[src/rtl/fetch_byte_assembler.sv]
// Instruction fetch front end: byte-serial MMU reads packed into words, buffered with their PC.
// Define FETCH_BIG_ENDIAN_EN to place the byte at fetchPc in the most significant lane.
module fetch_byte_assembler #(
    parameter int                         ADDRESS_WIDTH = 32,
    parameter int                         BUS_WIDTH     = 8,
    parameter int                         WORD_BYTES    = 4,
    parameter int                         FIFO_DEPTH    = 4,
    parameter logic [ADDRESS_WIDTH-1:0]   RESET_PC      = '0
) (
    input  logic                            clk,
    input  logic                            reset,
    input  logic                            redirect,
    input  logic [ADDRESS_WIDTH-1:0]        redirectPc,
    output logic [ADDRESS_WIDTH-1:0]        memAddr,
    output logic                            memRequest,
    input  logic                            memBusy,
    input  logic [BUS_WIDTH-1:0]            memData,
    output logic [WORD_BYTES*BUS_WIDTH-1:0] instr,
    output logic [ADDRESS_WIDTH-1:0]        instrPc,
    output logic                            instrValid,
    input  logic                            instrReady
);
    localparam int IDX_W = $clog2(WORD_BYTES);
    localparam int PTR_W = $clog2(FIFO_DEPTH);
    localparam int CNT_W = PTR_W + 1;
    localparam logic [IDX_W-1:0] LAST_IDX = IDX_W'(WORD_BYTES - 1);
    localparam logic [CNT_W-1:0] FULL     = CNT_W'(FIFO_DEPTH);

    typedef logic [WORD_BYTES-1:0][BUS_WIDTH-1:0] word_t;
    typedef enum logic [2:0] {S_REQ, S_WAIT, S_GAP, S_HOLD, S_DRAIN} state_e;

    state_e                   state_q, state_d;
    logic [ADDRESS_WIDTH-1:0] fetch_pc_q, fetch_pc_d;
    logic [IDX_W-1:0]         byte_idx_q, byte_idx_d;
    word_t                    word_q, word_d;
    logic                     gap_skip_q, gap_skip_d;
    logic                     mem_request_q, mem_request_d;
    logic [ADDRESS_WIDTH-1:0] mem_addr_q, mem_addr_d;
    word_t                    fifo_word_q [FIFO_DEPTH];
    word_t                    fifo_word_d [FIFO_DEPTH];
    logic [ADDRESS_WIDTH-1:0] fifo_pc_q [FIFO_DEPTH];
    logic [ADDRESS_WIDTH-1:0] fifo_pc_d [FIFO_DEPTH];
    logic [PTR_W-1:0]         wr_ptr_q, wr_ptr_d, rd_ptr_q, rd_ptr_d;
    logic [CNT_W-1:0]         count_q, count_d;
    logic                     push, pop;
    logic [IDX_W-1:0]         lane;

`ifdef FETCH_BIG_ENDIAN_EN
    assign lane = LAST_IDX - byte_idx_q;
`else
    assign lane = byte_idx_q;
`endif

    assign instrValid = (count_q != '0);
    assign pop        = instrValid && instrReady;

    always_comb begin
        state_d     = state_q;
        fetch_pc_d  = fetch_pc_q;
        byte_idx_d  = byte_idx_q;
        word_d      = word_q;
        gap_skip_d  = 1'b0;
        wr_ptr_d    = wr_ptr_q;
        rd_ptr_d    = rd_ptr_q;
        count_d     = count_q;
        fifo_word_d = fifo_word_q;
        fifo_pc_d   = fifo_pc_q;
        push        = 1'b0;

        case (state_q)
            S_REQ:   if (memBusy) state_d = S_WAIT;
            S_WAIT:  if (!memBusy) begin
                word_d[lane] = memData;
                state_d      = S_GAP;
            end
            S_GAP: begin
                state_d = S_REQ;
                // A GAP reached from DRAIN only burns the cycle; the byte was already dropped.
                if (!gap_skip_q) begin
                    if (byte_idx_q == LAST_IDX) begin
                        push       = 1'b1;
                        fetch_pc_d = fetch_pc_q + ADDRESS_WIDTH'(WORD_BYTES);
                        byte_idx_d = '0;
                    end else begin
                        byte_idx_d = byte_idx_q + 1'b1;
                    end
                end
            end
            S_HOLD:  if (count_q != FULL) state_d = S_REQ;
            S_DRAIN: if (!memBusy) begin
                state_d    = S_GAP;
                gap_skip_d = 1'b1;
            end
            default: state_d = S_REQ;
        endcase

        if (redirect) begin
            push       = 1'b0;
            fetch_pc_d = redirectPc;
            byte_idx_d = '0;
            word_d     = '0;
            case (state_q)
                S_REQ:          state_d = memBusy ? S_DRAIN : S_REQ;
                S_WAIT:         state_d = S_DRAIN;
                S_GAP, S_HOLD:  state_d = S_REQ;
                default:        ;
            endcase
            wr_ptr_d = '0;
            rd_ptr_d = '0;
            count_d  = '0;
        end else begin
            if (push) begin
                fifo_word_d[wr_ptr_q] = word_q;
                fifo_pc_d[wr_ptr_q]   = fetch_pc_q;
                wr_ptr_d              = wr_ptr_q + 1'b1;
            end
            if (pop) rd_ptr_d = rd_ptr_q + 1'b1;
            if (push && !pop)      count_d = count_q + 1'b1;
            else if (!push && pop) count_d = count_q - 1'b1;
        end

        // Starting a fresh word needs a free slot; a partial word already owns one.
        if (state_q == S_GAP && state_d == S_REQ && byte_idx_d == '0 && count_d == FULL)
            state_d = S_HOLD;

        mem_request_d = (state_d == S_REQ) || (state_d == S_WAIT) || (state_d == S_DRAIN);
        mem_addr_d    = (state_d == S_REQ) ? fetch_pc_d + ADDRESS_WIDTH'(byte_idx_d) : mem_addr_q;
    end

    always_ff @(posedge clk) begin
        if (reset) begin
            state_q       <= S_REQ;
            fetch_pc_q    <= RESET_PC;
            byte_idx_q    <= '0;
            word_q        <= '0;
            gap_skip_q    <= 1'b0;
            mem_request_q <= 1'b0;
            mem_addr_q    <= RESET_PC;
            wr_ptr_q      <= '0;
            rd_ptr_q      <= '0;
            count_q       <= '0;
            for (int i = 0; i < FIFO_DEPTH; i++) begin
                fifo_word_q[i] <= '0;
                fifo_pc_q[i]   <= '0;
            end
        end else begin
            state_q       <= state_d;
            fetch_pc_q    <= fetch_pc_d;
            byte_idx_q    <= byte_idx_d;
            word_q        <= word_d;
            gap_skip_q    <= gap_skip_d;
            mem_request_q <= mem_request_d;
            mem_addr_q    <= mem_addr_d;
            wr_ptr_q      <= wr_ptr_d;
            rd_ptr_q      <= rd_ptr_d;
            count_q       <= count_d;
            fifo_word_q   <= fifo_word_d;
            fifo_pc_q     <= fifo_pc_d;
        end
    end

    assign memRequest = mem_request_q;
    assign memAddr    = mem_addr_q;
    assign instr      = fifo_word_q[rd_ptr_q];
    assign instrPc    = fifo_pc_q[rd_ptr_q];
endmodule

[config.mk]
export PLATFORM = ihp-sg13g2
export DESIGN_NAME = fetch_byte_assembler
export DESIGN_NICKNAME = d
export VERILOG_FILES = /design/src/rtl/fetch_byte_assembler.sv
export SDC_FILE = /design/constraint.sdc
export NUM_CORES = 1
export LEC_CHECK = 0
export BUFFER_PORTS_ARGS = -buffer_cell sg13g2_buf_2
export CORE_MARGIN = 20
export CORE_UTILIZATION = 50
export DETAILED_ROUTE_END_ITERATION = 10
export PLACE_DENSITY = 0.74
export SLEW_MARGIN = 40
export SYNTH_ARGS = -nofsm -noshare
export SYNTH_HDL_FRONTEND = slang
export SYNTH_SLANG_ARGS = --single-unit
[constraint.sdc]
create_clock -name clk -period 2.47 [get_ports clk]
set_input_delay 0.247 -clock clk [delete_from_list [all_inputs] [get_ports clk]]
set_output_delay 0.247 -clock clk [all_outputs]
set_load 0.05 [all_outputs]
# Word-level counts from Yosys, hierarchy flattened
# Cells that the tools add are included.
# classes
n_eq_ne	9
add_sub_neg	7
mux	36
magnitude_cmp	5
reduce_logical	23
n_bitwise	5
# ops
op	n
$mux 32	9
$bwmux 128	2
$bmux 32 s2	2
$demux 32 s2	1
$add 32x2->32	1
$add 32x3->32 const B	1
$bwmux 32	1
$mux 3	9
$pmux 3 s3	2
$demux 8 s2	1
$eq 3x3->1 const B	3
$logic_not 3->1	3
$logic_and 1x1->1	8
$mux 2	4
$mux 8	1
$reduce_or 2->1	4
$add 2x1->2 const B	3
$eq 3x1->1 const B	2
$eq 3x2->1 const B	2
$ge 3x3->1 const B	2
$not 2->3	2
$mux 1	4
$reduce_and 2->1	2
$add 3x1->3 const B	1
other kinds (11)	15
# totals
reg_bits	366
in_bits	45
out_inout_bits	98
word_cells	118

# Longest topological paths before layout
# Gate-level depths: netlist of the first run.
# depth
word_depth	15
mapped_depth	16
depth_no_buf	9

# Worst setup path before layout of the first run
# No wires, ideal clock.
# synth_timing
path_type	reg-to-reg
startpoint	register fetch_pc_q[3]
endpoint	register mem_addr_q[31] (netlist: memAddr[31])
period_less_slack_ps	2131
setup_slack_ps	339
required_ps	2345
path_stages_with_launch	13
t_arrival_ps	2006
setup_time_ps	125
path_buffers	3
cell_sequence	dfrbpq_1 buf_16 nand4_1 or3_2 buf_8 nor4_1 mux2_1 a221oi_1 and4_1 buf_4 and4_1 and4_1 nor4_2
# synth_via
elab_chain_cells	6
# synth_lines
item	line_no	text
start, declared	33	logic [ADDRESS_WIDTH-1:0] fetch_pc_q, fetch_pc_d;
start signal, assigned	148	fetch_pc_q <= fetch_pc_d;
$add 32x3->32	82	fetch_pc_d = fetch_pc_q + ADDRESS_WIDTH'(WORD_BYTES);
$mux 32	80	if (byte_idx_q == LAST_IDX) begin
$mux 32	79	if (!gap_skip_q) begin
$mux 32 (*)	70	case (state_q)
$mux 32 (*)	97	if (redirect) begin
$add 32x2->32 (*)	127	mem_addr_d = (state_d == S_REQ) ? fetch_pc_d + ADDRESS_WIDTH'(byte_idx_d) : mem_addr_q;
end signal, assigned	153	mem_addr_q <= mem_addr_d;
end, declared	38	logic [ADDRESS_WIDTH-1:0] mem_addr_q, mem_addr_d;
# Every way passes the cells marked *; elsewhere a longest branch is shown, timed or not.
# A chain may end at the register's enable or synchronous reset.

# Worst setup path in the final report of the first run
# layout_timing
startpoint	register fetch_pc_q[11]
endpoint	register mem_addr_q[31] (netlist: memAddr[31])
# Same word-level chain as after synthesis.

==> impl_metrics.csv, run 1 <==
group,metric,value,unit
timing,fin_setup_tns,0,ns
synth,avgSynthCellArea,17.0,sq um
synth,ys_seq_area_frac,0.519,
synth,yosysTopAreaCell,"dfrbpq_1",
route,dr.pass1.iters,4,
grt,antenna_found_initial,0,
placed_design,place_congestion,0.532,
floorplanning,coreArea,67500,sq um
route,drc,0,
cts,cts_num_sinks,366,
power_and_ir_drop,power,13600,uW
placed_design,portBuffers,142,
power_and_ir_drop,ir_drop,0.0160,V
route,first_iter_violations,852,
power_and_ir_drop,leakage,1.88,uW
final_layout,antenna_cells,0,
job,max_cap_violations,0,
timing,skew,0.0133,ns
worst_setup_path,critPathMaxFanout,7,
floorplanning,die-height,303,um
worst_setup_path,cp-end-kind,"flip-flop",
final_layout,drive_gt1_frac,0.0901,
grt,grt_overflow,0,
power_and_ir_drop,cellPowerDensity,335,nW/um^2
timing,finalMaxSlewViolations,0,
cts,clock_latency,0.33,ns
timing,worstMarginPinSlew,0.458,ns
floorplanning,die-area,91800,sq um
outcome,status,"complete, no violations",
worst_setup_path,arrival,2.48,ns
timing,maxSlewHeadroom,0.817,
grt,grt_pass1_vias,15765,
final_layout,mostFrequentLayoutCells,"587 x nand2_1, 366 x dfrbpq_1, 366 x tiehi",
grt,gr-usage-all-layers,0.103,
placed_design,placed_area,38100,sq um
synth,ys_types,41,
floorplanning,pin_count,143,
timing,rsz0062_at_grt,"false",
cts,clkTransAtPathRegs,0.03,ns
final_layout,stdcell_area,40600,sq um
worst_setup_path,path_class,"flip-flop to flip-flop",
route,vias,15634,
synth,netlist_area,34600,sq um
synth,ys.flop_type,"dfrbpq_1",
cts,cts_buffers,55,
timing,post-route-min-period,2.29,ns
floorplanning,die_x,303,um
final_layout,layout_commonest_cell,"nand2_1",
timing,fanout_violations,0,
placed_design,dpl.cell_count,2537,
route,ant_nets,0,
worst_setup_path,worst-endpoint-required,2.66,ns
timing,hold_viol_final,0,
timing,post-route-period-util,0.927,
route,viasPerCell,6.02,
timing,finalSetupViolCount,0,
grt,grt_max_degree,9,
cts,cts-root-buf,"buf_8",
final_layout,layout.nets,2642,
synth,yosys-top-cells-area,"dfrbpq_1 52%, nand2_1 12%, a21oi_1 8.2%",
route,wirelength,73800,um
worst_hold_path,hp-class,"input port to flip-flop",
cts,cts_buffer_depth,3,
synth,syn_inst,2029,
cts,htreeDepth,3,
timing,fmax,437,MHz
placed_design,hpwl,57300,um
final_layout,synthToLayoutAreaGrowth,17.3,%
synth,synth.top_cell.area_share,0.519,
worst_setup_path,worstSetupStartpointType,"flip-flop",
grt,grt_pass1_wl,113000,um
floorplanning,tap_cells,0,
synth,synth_seq_cells,366,
route,wire_per_inst,28.4,um
synth,ys.warnings.count,1,
floorplanning,start_util,0.512,
final_layout,instances_no_fill,2598,
cts,cts_tree,"built",
floorplanning,rows,68,
==> layout make-up <==
type,instances,area [sq um]
Multi-Input combinational cell,1408,14400
Clock buffer,57,2390
Tie cell,366,2660
Timing Repair Buffer,391,3150
Inverter,9,54.4
Clock inverter,1,7.26
Sequential cell,366,17900
Fill cell,3491,26900
==> timing repair <==
item,in CTS,in global routing
setup buffers,0,3
hold endpoints to repair,0,0
gates resized for setup,0,3
setup endpoints to repair,0,21
hold buffers,0,0
==> report_power, final <==
group          switching [uW]  total, uW  internal (uW)
Clock                    1710       4790           3080
Sequential               65.8       8200           8140
Combinational             434        602            168
==> state kept, by name, summed over array words and instances, names as in the netlist <==
signal and flops:
byte_idx_q 2, count_q 3, fetch_pc_q 32, fifo_pc_q 128
fifo_word_q 128, gap_skip_q 1, memAddr 32, memRequest 1
rd_ptr_q 2, state_q 3, word_q 32, wr_ptr_q 2
==> critical path, stage by stage, from the launching register on <==
cell and delay (ns):
dfrbpq_1 0.27, and4_1 0.29, nand4_1 0.33, nor4_1 0.38, nand4_1 0.20, xnor2_1 0.13, mux2_1 0.17, and4_1 0.18
nor3_1 0.06, nor4_2 0.15
==> final timing paths <==
check	start	endpoint	slack, ns	depth (start not counted)
min	reset	memAddr[1]$_SDFFE_PP0P_	0.13	2
min reg2reg	memAddr[7]$_SDFFE_PP0P_	memAddr[7]$_SDFFE_PP0P_	0.29	2
max reg2reg	fetch_pc_q[11]$_SDFF_PP0_	memAddr[31]$_SDFFE_PP0P_	0.18	9
max	fetch_pc_q[11]$_SDFF_PP0_	memAddr[31]$_SDFFE_PP0P_	0.18	9
==> kinds of logic (layout without fill, tap and decap cells) <==
family,count (synthesis),in the layout,synth area share
other,1,366,0.000210
flip-flops,366,366,0.519
buffers and inverters,254,458,0.0659
AND/OR/NAND/NOR,895,895,0.209
XOR/XNOR,58,58,0.0243
multiplexers,90,90,0.0842
AO/OA/AOI/OAI,365,365,0.0982
==> synthesized netlist by cell type (5+ instances only) <==
cell type	instances
o21ai_1	33
nor3_1	27
mux4_1	64
and4_1	17
nand3_1	41
a22oi_1	5
nand3b_1	9
a21oi_1	311
nor4_1	11
a21o_1	7
or4_1	5
nand2_1	587
buf_1	184
buf_8	8
nor2_1	90
mux2_1	25
nand2b_1	19
nor4_2	5
dfrbpq_1	366
nand4_1	17
xnor2_1	31
or2_1	7
buf_2	30
xor2_1	27
and3_1	5
nor2b_1	25
buf_4	20
a221oi_1	8
inv_1	8
and2_1	21
==> metal layers <==
layer,global-route usage,routed length [um],vias to the layer above
Metal1,-,-,7914
Metal2,0.266,40100,7316
Metal3,0.154,31100,397
Metal4,0.00351,2520,7
Metal5,0,53,-
==> stage by stage <==
step | setup WS [ns] | hold WS (ns) | util
2_1_floorplan | 0.339 | 0.277 | -
6_report | 0.182 | 0.126 | 0.601
3_3_place_gp | 0.209 | 0.286 | 0.565
5_1_grt | 0.0428 | 0.103 | 0.601
4_1_cts | 0.0215 | 0.102 | 0.600
3_5_place_dp | 0.0937 | 0.290 | 0.565
No activity file was read; power rests on OpenSTA's default activity.
==> run 2, diff against run 1 <==
--- a/config.mk
+++ b/config.mk
@@ -7,9 +7,9 @@
 export LEC_CHECK = 0
 export BUFFER_PORTS_ARGS = -buffer_cell sg13g2_buf_2
 export CORE_MARGIN = 20
-export CORE_UTILIZATION = 50
+export CORE_UTILIZATION = 60
 export DETAILED_ROUTE_END_ITERATION = 10
-export PLACE_DENSITY = 0.74
+export PLACE_DENSITY = 0.86
 export SLEW_MARGIN = 40
 export SYNTH_ARGS = -nofsm -noshare
 export SYNTH_HDL_FRONTEND = slang
==> run 2 against run 1 <==
  * First-iteration DRC count grew 41%
  * Count of clock-buffer cells in the layout did not move
  * Maximum frequency down 0.96%
  * Total power is essentially flat
  * Combinational power grew 0.8%
==> impl_metrics.csv, run 2 (synthesis gave the netlist of run 1 again) <==
group,metric,value,unit
timing,maxSlewHeadroom,0.818,
power_and_ir_drop,p_comb_frac,0.045,
timing,post-route-period-util,0.935,
cts,ctsHoldBuffers,0,
final_layout,top_regs,"fifo_pc_q: 128 flops, fifo_word_q: 128 flops",
worst_setup_path,arrival,2.49,ns
timing,hold_viol_final,0,
final_layout,layout.nets,2640,
placed_design,hpwl,57400,um
route,wire_per_inst,29.0,um
final_layout,antenna_cells,0,
power_and_ir_drop,leakage,1.22,uW
worst_setup_path,max_stage_delay,0.31,ns
worst_setup_path,critPathMaxFanout,7,
power_and_ir_drop,seq_power_share,0.603,
power_and_ir_drop,cellPowerDensity,336,nW/um^2
floorplanning,die_x,280,um
timing,fanout_violations,0,
route,drc,0,
floorplanning,coreArea,56100,sq um
floorplanning,start_util,0.616,
worst_setup_path,path_cells,"nand2b_1 > or3_2 > buf_1 > nor4_1 > xor2_1 > nand3_1 > a21oi_1 > and4_1 > nor3_1 > nor4_2",
grt,grt_pass1_wl,115000,um
timing,skew,0.00937,ns
power_and_ir_drop,sw_frac_of_total,0.163,
placed_design,placed_area,38100,sq um
cts,cts_num_sinks,366,
cts,clock_latency,0.33,ns
final_layout,mostFrequentLayoutCells,"587 x nand2_1, 366 x dfrbpq_1, 366 x tiehi",
route,ant_nets,0,
power_and_ir_drop,p_int,11400,uW
worst_hold_path,holdPathStages,3,
timing,finalSetupViolCount,0,
final_layout,drive_gt1_frac,0.0882,
cts,cts_buffers,55,
timing,rsz0062_at_grt,"false",
grt,grt_max_degree,9,
job,max_cap_violations,0,
timing,post-route-min-period,2.31,ns
worst_setup_path,r2r_cells,10,
grt,grt_pass1_vias,16018,
power_and_ir_drop,pwr-share-clk,0.352,
worst_setup_path,rrSetupSlack,0.16,ns
cts,htreeDepth,3,
worst_setup_path,path_class,"flip-flop to flip-flop",
power_and_ir_drop,ir_drop,0.00910,V
final_layout,layout_commonest_cell,"nand2_1",
worst_hold_path,hp-class,"input port to flip-flop",
worst_setup_path,critical-path-slowest-cell,"nor4_1",
final_layout,multiInputGateArea,14400,sq um
timing,fin_setup_tns,0,ns
floorplanning,tap_cells,0,
cts,clkTransAtPathRegs,0.03,ns
route,first_iter_violations,1198,
final_layout,fill_cells,2370,
worst_setup_path,worst-endpoint-required,2.65,ns
worst_setup_path,cp-end-kind,"flip-flop",
grt,grt_overflow,0,
floorplanning,rows,62,
final_layout,ff_latch_area,17900,sq um
outcome,status,"complete, no violations",
worst_setup_path,worstSetupStartpointType,"flip-flop",
final_layout,synthToLayoutAreaGrowth,17.3,%
timing,worstMarginPinSlew,0.455,ns
cts,cts_tree,"built",
route,viasPerCell,6.27,
placed_design,portBuffers,142,
placed_design,place_congestion,0.540,
floorplanning,die-area,78400,sq um
grt,antenna_found_initial,0,
final_layout,stdcell_area,40500,sq um
timing,fmax,433,MHz
timing,finalMaxSlewViolations,0,
route,vias,16275,
route,dr.pass1.iters,5,
floorplanning,pin_count,143,
power_and_ir_drop,p_sw,2220,uW
route,wirelength,75200,um
cts,cts-root-buf,"buf_8",
grt,gr-usage-all-layers,0.124,
floorplanning,die-height,280,um
cts,cts_buffer_depth,3,
==> run 2: changes by cell type in the layout (fill, tap and decap cells not counted) <==
cell | before | now
buf_2 | 157 | 153
buf_1 | 232 | 234
nand2b_1 | 18 | 19
nand2b_2 | 1 | 0
==> run 2: worst paths after layout <==
path | startpoint | endpoint
worst max-delay path | state_q[1]$_SDFF_PP0_ | memAddr[31]$_SDFFE_PP0P_
worst min-delay path | redirectPc[1] | fetch_pc_q[1]$_SDFF_PP0_
worst max register to register | state_q[1]$_SDFF_PP0_ | memAddr[31]$_SDFFE_PP0P_
worst min register to register | fifo_pc_q[59]$_SDFFE_PP0P_ | fifo_pc_q[59]$_SDFFE_PP0P_
==> run 2: power by group through the flow <==
| stage | Combinational [uW] | Clock [uW] | Sequential (uW) |
|---|---|---|---|
| CTS | 587 | 4790 | 8210 |
| global placement | 569 | 0 | 8270 |
| global route | 662 | 5000 | 8210 |
| finish | 607 | 4790 | 8210 |
| floorplan | 363 | 0 | 8320 |
| detailed placement | 583 | 0 | 8270 |
==> run 2: repair_timing <==
item,4_1_cts,5_1_grt
gates resized for setup,0,2
setup buffers,0,6
setup endpoints to repair,0,20
==> run 2: per-stage QoR <==
stage	utilization	std cells	hold WS [ns]	setup slack [ns]	total power, uW
3_5_place_dp	0.678	2532	0.290	0.0998	8860
2_1_floorplan	-	2394	0.277	0.339	8680
6_report	0.722	2596	0.137	0.159	13600
4_1_cts	0.721	2590	0.116	0.0799	13600
5_1_grt	0.722	2596	0.119	0.0314	13900
3_3_place_gp	0.678	2532	0.285	0.244	8840
==> run 2: layer usage <==
| layer | up-vias | GRT usage | routed length, um |
|---|---|---|---|
| Metal4 | 27 | 0.0102 | 5510 |
| Metal5 | - | 0 | 125 |
| Metal2 | 7565 | 0.330 | 39800 |
| Metal3 | 774 | 0.174 | 29800 |
| Metal1 | 7909 | - | - |
==> run 2: area by class of cell <==
| cell class | instances | area share |
|---|---|---|
| tie | 366 | 0.0655 |
| clock inverter | 1 | 0.000179 |
| timing repair buffer | 389 | 0.0771 |
| sequential | 366 | 0.442 |
| inverter | 9 | 0.00134 |
| clock buffer | 57 | 0.0589 |
| multi-input combinational | 1408 | 0.355 |
==> run 2: worst max-delay path: cells and delay by family, from the launching register on <==
kind,cells,cell delay (ns)
compound gates,1,0.18
xor+xnor,1,0.21
simple gates,7,1.39
buf+inv,1,0.15
flops,1,0.23
